==> src/rtl/edf_pkg.sv <==
// Shared EDF definitions: claim FSM state type and the wrap-aware deadline compare
// used by both the claim block and the controller's queue.
package edf_pkg;

    typedef enum logic [1:0] {
        ST_IDLE  = 2'd0,
        ST_OFFER = 2'd1,
        ST_CLEAR = 2'd2
    } claim_state_e;

    localparam int unsigned DlMaxW = 64;

    // a is earlier than b when the MSB of (a - b) mod 2^w is set; equal is not earlier.
    function automatic logic dl_earlier(input logic [DlMaxW-1:0] a,
                                        input logic [DlMaxW-1:0] b,
                                        input int unsigned       w);
        logic [DlMaxW-1:0] diff;
        diff = a - b;
        return diff[6'(w - 1)];
    endfunction

endpackage

==> src/rtl/edf_nest_stack.sv <==
// In-service nesting stack of {id, deadline}; a simultaneous pop and push replaces
// the top entry so the depth is unchanged.
module edf_nest_stack #(
    parameter int unsigned IdWidth   = 1,
    parameter int unsigned DlWidth   = 16,
    parameter int unsigned NestDepth = 4,
    parameter int unsigned DepthW    = 3
) (
    input  logic               clk_i,
    input  logic               rst_i,
    input  logic               push_i,
    input  logic               pop_i,
    input  logic [IdWidth-1:0] push_id_i,
    input  logic [DlWidth-1:0] push_dl_i,
    output logic [IdWidth-1:0] top_id_o,
    output logic [DlWidth-1:0] top_dl_o,
    output logic [DepthW-1:0]  depth_o
);

    logic [IdWidth-1:0] id_q [NestDepth];
    logic [DlWidth-1:0] dl_q [NestDepth];
    logic [DepthW-1:0]  depth_q, depth_d;
    logic [DepthW-1:0]  wr_idx;
    logic               wr_en;
    logic               pop_ok;

    assign pop_ok = pop_i && (depth_q != '0);

    always_comb begin
        depth_d = depth_q;
        wr_en   = 1'b0;
        wr_idx  = depth_q;
        if (pop_ok && push_i) begin
            wr_en  = 1'b1;
            wr_idx = depth_q - DepthW'(1);
        end else if (pop_ok) begin
            depth_d = depth_q - DepthW'(1);
        end else if (push_i && (depth_q < DepthW'(NestDepth))) begin
            wr_en   = 1'b1;
            depth_d = depth_q + DepthW'(1);
        end
    end

    always_ff @(posedge clk_i) begin
        if (rst_i) begin
            depth_q <= '0;
            for (int i = 0; i < NestDepth; i++) begin
                id_q[i] <= '0;
                dl_q[i] <= '0;
            end
        end else begin
            depth_q <= depth_d;
            for (int i = 0; i < NestDepth; i++) begin
                if (wr_en && (wr_idx == DepthW'(i))) begin
                    id_q[i] <= push_id_i;
                    dl_q[i] <= push_dl_i;
                end
            end
        end
    end

    // Top-of-stack read; zero when empty.
    always_comb begin
        top_id_o = '0;
        top_dl_o = '0;
        for (int i = 0; i < NestDepth; i++) begin
            if (depth_q == DepthW'(i + 1)) begin
                top_id_o = id_q[i];
                top_dl_o = dl_q[i];
            end
        end
    end

    assign depth_o = depth_q;

endmodule

==> src/rtl/edf_irq_claim.sv <==
// EDF interrupt offer/claim handshake: offers the controller's winning candidate to the
// core when it preempts the innermost in-service handler, and tracks handler nesting.
module edf_irq_claim
    import edf_pkg::*;
#(
    parameter  int unsigned NrParIrqs = 2,
    parameter  int unsigned DlWidth   = 16,
    parameter  int unsigned NestDepth = 4,
    localparam int unsigned IdWidth   = $clog2(NrParIrqs),
    localparam int unsigned DepthW    = $clog2(NestDepth + 1)
) (
    input  logic               clk_i,
    input  logic               rst_i,
    input  logic               cand_valid_i,
    input  logic [IdWidth-1:0] cand_id_i,
    input  logic [DlWidth-1:0] cand_dl_i,
    output logic               irq_req_o,
    output logic [IdWidth-1:0] irq_req_id_o,
    input  logic               irq_claim_i,
    input  logic               irq_done_i,
    output logic               clear_o,
    output logic [IdWidth-1:0] clear_id_o,
    output logic               cur_valid_o,
    output logic [IdWidth-1:0] cur_id_o,
    output logic [DepthW-1:0]  depth_o,
    output logic               err_o
);

    claim_state_e       state_q, state_d;
    logic [IdWidth-1:0] offer_id_q, offer_id_d;
    logic [DlWidth-1:0] offer_dl_q, offer_dl_d;
    logic               err_q, err_d;

    logic               push, pop;
    logic [IdWidth-1:0] top_id;
    logic [DlWidth-1:0] top_dl;
    logic [DepthW-1:0]  depth;
    logic               eligible;

    assign eligible = (depth == '0) ||
                      ((depth < DepthW'(NestDepth)) &&
                       dl_earlier(DlMaxW'(cand_dl_i), DlMaxW'(top_dl), DlWidth));

    assign pop  = irq_done_i && (depth != '0);
    assign push = (state_q == ST_OFFER) && irq_claim_i;

    always_comb begin
        state_d    = state_q;
        offer_id_d = offer_id_q;
        offer_dl_d = offer_dl_q;
        err_d      = (irq_claim_i && (state_q != ST_OFFER)) ||
                     (irq_done_i && (depth == '0));
        unique case (state_q)
            ST_IDLE: begin
                if (cand_valid_i && eligible) begin
                    state_d    = ST_OFFER;
                    offer_id_d = cand_id_i;
                    offer_dl_d = cand_dl_i;
                end
            end
            // Once offered, only a missing candidate withdraws it; a claim always wins.
            ST_OFFER: begin
                if (irq_claim_i) begin
                    state_d = ST_CLEAR;
                end else if (!cand_valid_i) begin
                    state_d = ST_IDLE;
                end
            end
            ST_CLEAR: state_d = ST_IDLE;
            default:  state_d = ST_IDLE;
        endcase
    end

    always_ff @(posedge clk_i) begin
        if (rst_i) begin
            state_q    <= ST_IDLE;
            offer_id_q <= '0;
            offer_dl_q <= '0;
            err_q      <= 1'b0;
        end else begin
            state_q    <= state_d;
            offer_id_q <= offer_id_d;
            offer_dl_q <= offer_dl_d;
            err_q      <= err_d;
        end
    end

    edf_nest_stack #(
        .IdWidth  (IdWidth),
        .DlWidth  (DlWidth),
        .NestDepth(NestDepth),
        .DepthW   (DepthW)
    ) u_stack (
        .clk_i    (clk_i),
        .rst_i    (rst_i),
        .push_i   (push),
        .pop_i    (pop),
        .push_id_i(offer_id_q),
        .push_dl_i(offer_dl_q),
        .top_id_o (top_id),
        .top_dl_o (top_dl),
        .depth_o  (depth)
    );

    assign irq_req_o    = (state_q == ST_OFFER);
    assign irq_req_id_o = irq_req_o ? offer_id_q : '0;
    assign clear_o      = (state_q == ST_CLEAR);
    assign clear_id_o   = clear_o ? offer_id_q : '0;
    assign cur_valid_o  = (depth != '0);
    assign cur_id_o     = top_id;
    assign depth_o      = depth;
    assign err_o        = err_q;

endmodule

==> config.mk <==
export PLATFORM = ihp-sg13g2
export DESIGN_NAME = edf_irq_claim
export DESIGN_NICKNAME = d
export VERILOG_FILES = /design/src/rtl/edf_pkg.sv /design/src/rtl/edf_nest_stack.sv /design/src/rtl/edf_irq_claim.sv
export SDC_FILE = /design/constraint.sdc
export NUM_CORES = 1
export LEC_CHECK = 0
export BUFFER_PORTS_ARGS = -buffer_cell sg13g2_buf_2
export CAP_MARGIN = 20
export CELL_PAD_IN_SITES_DETAIL_PLACEMENT = 0
export CELL_PAD_IN_SITES_GLOBAL_PLACEMENT = 1
export CORE_UTILIZATION = 50
export DETAILED_ROUTE_END_ITERATION = 8
export PLACE_DENSITY = 0.88
export SLEW_MARGIN = 25
export SYNTH_ARGS = -nofsm -noshare
export SYNTH_HDL_FRONTEND = slang
export SYNTH_SLANG_ARGS = --single-unit
==> constraint.sdc <==
create_clock -name clk_i -period 1.9 [get_ports clk_i]
set_input_delay 0.38 -clock clk_i [delete_from_list [all_inputs] [get_ports clk_i]]
set_output_delay 0.38 -clock clk_i [all_outputs]
set_load 0.005 [all_outputs]
==> metrics.md, run 1 <==
| Metric | Value |
|---|---|
| Switch share | 0.156 |
| Share of cells above drive strength 1 | 0.139 |
| Chip Width | 173 um |
| Most frequent cell after synthesis | nor2b_1 |
| Clock skew | 0.00521 ns |
| Post-route worst setup slack | 0.00626 ns |
| Area contributors post-synth | dfrbpq_1, mux2_1, nor2b_1, nand2_1, a22oi_1 |
| Via-to-Cell Ratio | 5.60 |
| Antenna Cells | 0 |
| WP data required | 2.12 ns |
| # hold bufs at CTS | 0 |
| IO buf count | 31 |
| Crit path time final | 1.89 ns |
| Yosys warns | 1 |
| Core area | 18700 um2 |
| Std cell rows | 36 |
| Top Ports | 32 |
| Ys flop type | dfrbpq_1 |
| P_sw | 0.622 mW |
| Max Transition Viols Final | 0 |
| P_int | 3.36 mW |
| Global-route wire length before repair | 26.7 mm |
| Synth Area per Inst | 18.1 um2 |
| Syn-to-layout area delta | 15.3% |
| Worst setup path start | u_stack.depth_o[1] |
| Status | finished, violations left |
| Failing checks | fanout limit |
| Number of H-tree levels | 4 |
| Fin Setup TNS | 0 ns |
| Crit start category | flop |
| Synthesized cell area | 9520 um2 |
| Dpl cell area | 10500 um2 |
| Max-fanout violation count | 1 |
| Die H | 173 um |
| CTS tree | done |
| Total number of vias | 3938 |
| CTS root buf | buf_4 |
| DP HPWL | 13.1 mm |
| GPL Wtd Cong | 0.467 |
| Critical Path Fanout Max | 8 |
| Nature of the critical path endpoint | flop |
| Cell leakage power | 539 nW |
| Worst slack, placed | -0.0281 ns |
| Finish-stage setup viols | 0 |
| Combinational share of power | 0.056 |
| Initial core utilization | 0.509 |
| Largest net degree at the start of global routing | 17 |
| Slew HR | 0.880 |
| Die area | 29900 um2 |
| DP Cell Count | 670 |
| Wirelength, routed | 16.7 mm |
| Final period utilization | 0.997 |
| Final core utilization | 0.587 |
| CTS sink cnt | 90 |
| Crit Path Category | reg -> reg |
| Clock Path Buffers | 2 |
| Vias in the first global route | 4099 |
| Sequential share of the synthesized area | 0.463 |
| Hold Crit Class | in -> reg |
| Gr usage total | 0.0778 |
| RSZ-0062 raised after global routing | yes |
| Gr ovfl total | 0 |
| Power per cell area | 363 nW/um2 |
| Max Fclk | 0.528 GHz |
| DRC Markers | 0 |
| Hold Fails Final Rpt | 0 |
| Max Cap Viol | 0 |
| Layout Cells excl Fill | 703 |
| Seq pwr share | 0.659 |
| Clock-pin transition on the worst setup and hold timing paths | 0.04 ns |
| # Taps | 0 |
| Crit path DAT | 2.12 ns |
| Min-delay src | rst_i |
| Synth cell count leaders | nor2b_1, dfrbpq_1, mux2_1, nand2_1, o21ai_1 |
| Post-synth cell types | 37 |
| Maximum VDD drop | 4190 uV |
| Drt wl/cell | 23.8 um |
| Worst slew pin tran | 0.301 ns |
| Worst skew pair latency | 0.34 ns |
| Final ANT Viol Nets | 0 |
| Area leader, netlist | dfrbpq_1 |
| Top-area cell type share of the netlist area | 0.463 |
| TritonCTS Buffers | 17 |
| Clock Power Share | 0.284 |
| 1st-pass router iterations | 4 |
| # fillers | 1008 |
| Register bit total from synthesis | 90 |
| RR Startpoint | u_stack.depth_o[1] |
| Initial antenna violation count | 0 |
| Mapped Cells | 527 |
| DR iter-0 viols | 183 |
| Fin nets | 721 |
| Post-route cell area | 11000 um2 |
cell type report:
class,count,area (um2),area share
sequential,90,4410,0.402
multi-input combinational,391,4450,0.406
clock inverter,6,32.7,0.00298
inverter,3,16.3,0.00149
clock buffer,17,392,0.0357
timing repair buffer,106,1010,0.0921
tie,90,653,0.0595
power groups by stage:
stage	registers [mW]	logic (mW)	clock network, mW
after detailed placement	2.66	0.219	0
after global placement	2.66	0.214	0
final	2.63	0.225	1.13
after CTS	2.63	0.220	1.16
after global routing	2.63	0.245	1.24
after floorplan	2.65	0.162	0
kinds of logic (layout without fill, tap and decap cells):
family          after synthesis  count (layout)  share of synthesized area
compound gates               77              77                     0.0830
xor+xnor                      2               2                    0.00305
buf+inv                      45             132                     0.0683
flops                        90              90                      0.463
mux                          84              84                      0.162
other cells                   1              90                   0.000763
simple gates                228             228                      0.219
registers in the layout (all words and copies together), names as in the netlist:
register	flops
err_o	1
offer_dl_q	16
offer_id_q	1
state_q	2
u_stack.depth_o	3
u_stack.dl_q	63
u_stack.id_q	4
path summary, 6_finish.rpt:
path                         end  slack, ns  cells after the start
max               offer_dl_q[10]      0.006                     12
min                        err_o       0.21                      2
max reg2reg       offer_dl_q[10]      0.006                     12
min reg2reg  u_stack.dl_q[0][37]       0.30                      2
metal layers:
metal / track usage / wire length, um / part of all wire / up-vias
Metal1: - / - / - / 2124
Metal2: 0.197 / 9080 / 0.54 / 1720
Metal3: 0.122 / 7220 / 0.43 / 94
Metal4: 0.00135 / 440 / 0.026 / 0
Metal5: 0 / 0 / 0 / -
placed cells by master, fill, tap and decap left out, types with 3 or more instances in the layout:
cell type / instances
a22oi_1: 22
inv_1: 9
buf_2: 40
o21ai_1: 25
nand2b_1: 24
a21o_1: 7
nand2_1: 34
nor2b_2: 4
and2_1: 16
mux2_1: 73
nand3_1: 14
a21oi_2: 3
a21oi_1: 18
tiehi: 90
mux2_2: 11
buf_8: 25
nor2_1: 8
nor3_1: 5
buf_1: 54
nand3b_1: 4
nor2b_1: 104
buf_4: 4
dfrbpq_1: 87
dfrbpq_2: 3
repair_timing:
| item | 4_1_cts | 5_1_grt |
|---|---|---|
| setup buffers | 2 | 8 |
| endpoints found under the hold margin | 0 | 0 |
| pin swaps | 3 | 14 |
| gates resized for setup | 5 | 3 |
| setup endpoints to repair | 17 | 22 |
worst max-delay path: stages (launching register included):
cell and delay, ns:
dfrbpq_2 0.23, buf_4 0.14, mux2_2 0.12, nand2_1 0.10, and3_2 0.14, nor4_2 0.17
buf_1 0.12, nand3_1 0.09, a21o_1 0.14, nand3_1 0.06, and3_2 0.19, buf_8 0.11
mux2_2 0.17
through the flow:
stage	power (mW)	hold WS [ns]
6_report	3.99	0.210
3_3_place_gp	2.87	0.289
4_1_cts	4.01	0.193
3_5_place_dp	2.88	0.292
5_1_grt	4.11	0.177
2_1_floorplan	2.81	0.276
Note: power is estimated with default switching activity, not from simulation.
==> inputs of run 2 (changes only) <==
PLACE_DENSITY = 0.92   (was 0.88)
==> metrics.md, run 2 (same netlist as run 1, synthesis figures left out) <==
| Metric | Value |
|---|---|
| DR iter-0 viols | 240 |
| CTS tree | done |
| Largest net degree at the start of global routing | 17 |
| Gr usage total | 0.0783 |
| Chip Width | 173 um |
| Syn-to-layout area delta | 16.8% |
| CP Cell Sequence | buf_8 > mux2_1 > a22oi_1 > a21oi_1 > nor4_1 > nor2b_1 > a21o_1 > nand3_1 > and3_2 > buf_8 > mux2_2 |
| Max Cap Viol | 0 |
| Max Fclk | 0.549 GHz |
| Top flop regs | u_stack.dl_q (63), offer_dl_q (16), u_stack.id_q (4) |
| Hold Fails Final Rpt | 0 |
| Final period utilization | 0.958 |
| Initial core utilization | 0.509 |
| WP data required | 2.12 ns |
| Global-route wire length before repair | 26.9 mm |
| Total number of vias | 4061 |
| Max Transition Viols Final | 0 |
| Reg-to-Reg End | offer_dl_q[10] |
| Crit Path Category | reg -> reg |
| Finish-stage setup viols | 0 |
| Metal4 Wirelength | 709 um |
| Nature of the critical path endpoint | flop |
| CTS sink cnt | 90 |
| Critical path destination | offer_dl_q[10] |
| GPL Wtd Cong | 0.469 |
| Std cell rows | 36 |
| Slowest CP cell | dfrbpq_2 |
| Min-delay src | irq_claim_i |
| Wirelength, routed | 16.8 mm |
| Most used cell, CP | buf_8 |
| Initial antenna violation count | 0 |
| Worst slew pin tran | 0.285 ns |
| Antenna Cells | 0 |
| Final core utilization | 0.595 |
| Number of flip-flops in the largest register | 63 |
| R2R setup slack | 0.08 ns |
| Clock Path Buffers | 2 |
| Metal3 routed WL | 7.24 mm |
| Die area | 29900 um2 |
| DRC Markers | 0 |
| IO buf count | 31 |
| RR Startpoint | u_stack.depth_o[1] |
| Critical Path Fanout Max | 8 |
| CTS root buf | buf_4 |
| Hold Crit Class | in -> reg |
| Status | finished, violations left |
| # Taps | 0 |
| 1st-pass router iterations | 4 |
| Most common cell after layout, fill and taps aside | nor2b_1 |
| Power per cell area | 358 nW/um2 |
| Crit path time final | 1.82 ns |
| Reg2Reg Depth | 11 |
| Post-Route Hold Slack | 0.241 ns |
| Slew HR | 0.887 |
| Die H | 173 um |
| Fin nets | 733 |
| Gr ovfl total | 0 |
| Top Ports | 32 |
| Worst setup path start | u_stack.depth_o[1] |
| Total chip power | 3.98 mW |
| Cell leakage power | 536 nW |
| Clock-pin transition on the worst setup and hold timing paths | 0.03 ns |
| Worst path max stage delay | 0.23 ns |
| Number of H-tree levels | 4 |
| # hold bufs at CTS | 0 |
| DP HPWL | 12.9 mm |
| Failing checks | fanout limit |
| TritonCTS Buffers | 17 |
| Register with the most flip-flops | u_stack.dl_q |
| Max-fanout violation count | 1 |
| Via-to-Cell Ratio | 5.68 |
| Crit start category | flop |
| Clock skew | 0.00358 ns |
| Share of cells above drive strength 1 | 0.143 |
| Vias in the first global route | 4156 |
| Final ANT Viol Nets | 0 |
| Maximum VDD drop | 3930 uV |
| Drt wl/cell | 23.5 um |
| RSZ-0062 raised after global routing | yes |
| DRT Metal2 WL | 8.87 mm |
| Commonest non-fill, non-tap cells in the layout | nor2b_1, tiehi, dfrbpq_1, mux2_1, buf_1 |
| Core area | 18700 um2 |
| Crit path DAT | 2.04 ns |
| Worst skew pair latency | 0.34 ns |
-- run 2: changes by cell type in the layout (fill, tap and decap cells not counted), sizes merged --
cell / before / now
buf: 123 / 135
-- run 2: worst min path at each step --
stage,depth (start not counted),end,slack [ns]
after floorplan,2,u_stack.dl_q[0][36],0.28
after global placement,2,u_stack.dl_q[0][36],0.29
after detailed placement,2,u_stack.dl_q[0][37],0.29
after CTS,3,err_o,0.22
after global routing,3,state_q[0],0.22
final,3,err_o,0.24
-- run 2: cell type report --
| class | count | area, um2 |
|---|---|---|
| fill | 983 | 7570 |
| multi-input combinational | 391 | 4500 |
| sequential | 90 | 4410 |
| timing repair buffer | 118 | 1100 |
| tie | 90 | 653 |
| clock buffer | 17 | 392 |
| clock inverter | 6 | 32.7 |
| inverter | 3 | 16.3 |
-- run 2: what timing repair did --
action / CTS / global route
resized for setup: 5 / 24
endpoints found under the setup margin: 17 / 17
setup buffers: 2 / 18
pin swaps: 1 / 22
gates cloned: 0 / 0
-- run 2: critical path, delay by kind of cell, from the launching register on --
| kind | cells | cell delay [ns] |
|---|---|---|
| flops | 1 | 0.23 |
| compound gates | 3 | 0.39 |
| buf+inv | 2 | 0.21 |
| simple gates | 4 | 0.52 |
| mux | 2 | 0.34 |
-- run 2: metal layers --
metal   vias to the layer above  track usage  part of all wire
Metal1                     2153            -                 -
Metal2                     1827        0.205              0.53
Metal3                       81        0.118              0.43
Metal4                        0            0             0.042
Metal5                        -            0                 0
-- run 2: where the power goes --
part           internal (mW)  switching (mW)  total, mW
registers               2.60          0.0252       2.63
logic                  0.112           0.109      0.221
clock network          0.645           0.479       1.12
-- run 2: metrics by stage --
stage                     cell area, um2  std cells  TNS (ns)  worst slack (ns)
after floorplan                    10200        616         0             0.161
final                              11100        715         0            0.0792
after global placement             10400        673   -0.0567           -0.0163
after global routing               11100        715    -0.718           -0.0608
after CTS                          10900        698         0           0.00318
after detailed placement           10400        673    -0.516           -0.0572
==> inputs of run 3 (changes only) <==
CAP_MARGIN = 10   (was 20)
CORE_MARGIN = 20   (was not set)
==> metrics.md, run 3 (same netlist as run 1, synthesis figures left out) <==
| Metric | Value |
|---|---|
| Critical Path Fanout Max | 8 |
| Finish-stage setup viols | 0 |
| Die H | 178 um |
| Dpl cell area | 10400 um2 |
| Most used cell, CP | buf_8 |
| Failing checks | fanout limit |
| Crit start category | flop |
| Die area | 31700 um2 |
| CTS root buf | buf_4 |
| CTS tree | done |
| # Taps | 0 |
| DR iter-0 viols | 167 |
| Global-route wire length before repair | 27.4 mm |
| Hold Fails Final Rpt | 0 |
| Nature of the critical path endpoint | flop |
| Post-route cell area | 11100 um2 |
| Fin nets | 725 |
| Metal3 routed WL | 7.49 mm |
| Worst path max stage delay | 0.22 ns |
| Status | finished, violations left |
| Top sig layer | Metal5 |
| Chip Width | 178 um |
| Share of cells above drive strength 1 | 0.151 |
| DRT Metal2 WL | 9.34 mm |
| Initial core utilization | 0.522 |
| Cell leakage power | 506 nW |
| Max-fanout violation count | 1 |
| Total chip power | 3.99 mW |
| CP bufs+invs | 5 |
| Final period utilization | 0.954 |
| Worst slew pin tran | 0.280 ns |
| GPL Wtd Cong | 0.460 |
| Gr ovfl total | 0 |
| CTS sink cnt | 90 |
| Wirelength, routed | 17.4 mm |
| RSZ-0062 raised after global routing | yes |
| Std cell rows | 35 |
| CP Cell Sequence | buf_8 > buf_4 > buf_2 > mux2_1 > a22oi_1 > nor2_1 > xnor2_1 > buf_1 > nand2b_1 > a21o_1 > and3_2 > buf_8 > mux2_2 |
| Max Fclk | 0.552 GHz |
| Maximum VDD drop | 13900 uV |
| Commonest non-fill, non-tap cells in the layout | nor2b_1, tiehi, dfrbpq_1, mux2_1, buf_1 |
| 1st-pass router iterations | 4 |
| Worst setup path start | u_stack.depth_o[1] |
| Final ANT Viol Nets | 0 |
| Clock-pin transition on the worst setup and hold timing paths | 0.04 ns |
| Layout Cells excl Fill | 707 |
| Clock Path Buffers | 2 |
| Antenna Cells | 0 |
| # fillers | 969 |
| Slowest CP cell | dfrbpq_2 |
| Final core utilization | 0.608 |
| DP HPWL | 13.2 mm |
| Crit path time final | 1.81 ns |
| Crit path DAT | 2.03 ns |
| Core area | 18200 um2 |
| Vias in the first global route | 4212 |
| Top flop regs | u_stack.dl_q (63), offer_dl_q (16), u_stack.id_q (4) |
| Power per cell area | 360 nW/um2 |
| Crit Path Category | reg -> reg |
| Max Transition Viols Final | 0 |
| DP Cell Count | 674 |
| CP delay by family, top | buffers and inverters |
| Worst skew pair latency | 0.34 ns |
| Min-delay src | irq_claim_i |
| Gr usage total | 0.0761 |
| DRC Markers | 0 |
| Most common cell after layout, fill and taps aside | nor2b_1 |
| Via-to-Cell Ratio | 5.77 |
| Initial antenna violation count | 0 |
| Drt wl/cell | 24.6 um |
| Hold Crit Class | in -> reg |
| Slew HR | 0.888 |
| Largest net degree at the start of global routing | 17 |
| RR Startpoint | u_stack.depth_o[1] |
| Total number of vias | 4078 |
| WP data required | 2.12 ns |
| Clock skew | 0.00486 ns |
| Number of H-tree levels | 4 |
| Syn-to-layout area delta | 16.4% |
| TritonCTS Buffers | 17 |
| Register with the most flip-flops | u_stack.dl_q |
| Max Cap Viol | 0 |
| Metal4 Wirelength | 531 um |
| IO buf count | 31 |
| Number of flip-flops in the largest register | 63 |
| Top Ports | 32 |
-- run 3: cell types whose count changed in the layout (fill, tap and decap cells not counted), moves of 2 or more --
cell     change
buf_1       -13
nor2b_1      +2
nor2b_2      -2
buf_2        +5
-- run 3: area by class of cell --
| type | instances | area (um2) | area share |
|---|---|---|---|
| Timing Repair Buffer | 110 | 1060 | 0.0960 |
| Sequential cell | 90 | 4410 | 0.398 |
| Tie cell | 90 | 653 | 0.0590 |
| Clock buffer | 17 | 392 | 0.0354 |
| Multi-Input combinational cell | 391 | 4510 | 0.407 |
| Inverter | 3 | 16.3 | 0.00147 |
| Clock inverter | 6 | 32.7 | 0.00295 |
-- run 3: worst register-to-register path, delay by kind of cell (launching register included) --
family	cells	stage delay, ns
AOI/OAI and AO/OA	2	0.19
xor gates and xnor gates	1	0.15
buffers and inverters	5	0.52
DFF	1	0.22
muxes	2	0.35
and+or+nand+nor	3	0.29
-- run 3: final timing paths --
check	to	slack, ns	cells after the start
min reg2reg	u_stack.id_q[0][2]	0.30	2
min	err_o	0.25	3
max	offer_dl_q[8]	0.09	13
max reg2reg	offer_dl_q[8]	0.09	13
-- run 3: routing by layer --
metal / GRT usage / vias to the layer above
Metal4: 0 / 4
Metal3: 0.117 / 100
Metal1: - / 2128
Metal5: 0 / -
Metal2: 0.197 / 1846
-- run 3: where the power goes --
part           internal [mW]  total [mW]  switching (mW)
Combinational          0.111       0.221           0.110
Sequential              2.60        2.63          0.0248
Clock                  0.645        1.14           0.498
-- run 3: what timing repair did --
item | 4_1_cts | 5_1_grt
setup buffers | 0 | 11
hold buffers | 0 | 0
gates resized for setup | 0 | 28
setup endpoints to repair | 0 | 17
-- run 3: metrics by stage --
stage,hold WS (ns),TNS (ns),setup WS [ns]
2_1_floorplan,0.276,0,0.161
3_3_place_gp,0.289,0,0.0612
3_5_place_dp,0.297,0,0.0157
4_1_cts,0.237,0,0.00281
5_1_grt,0.227,-0.211,-0.0325
6_report,0.247,0,0.0881
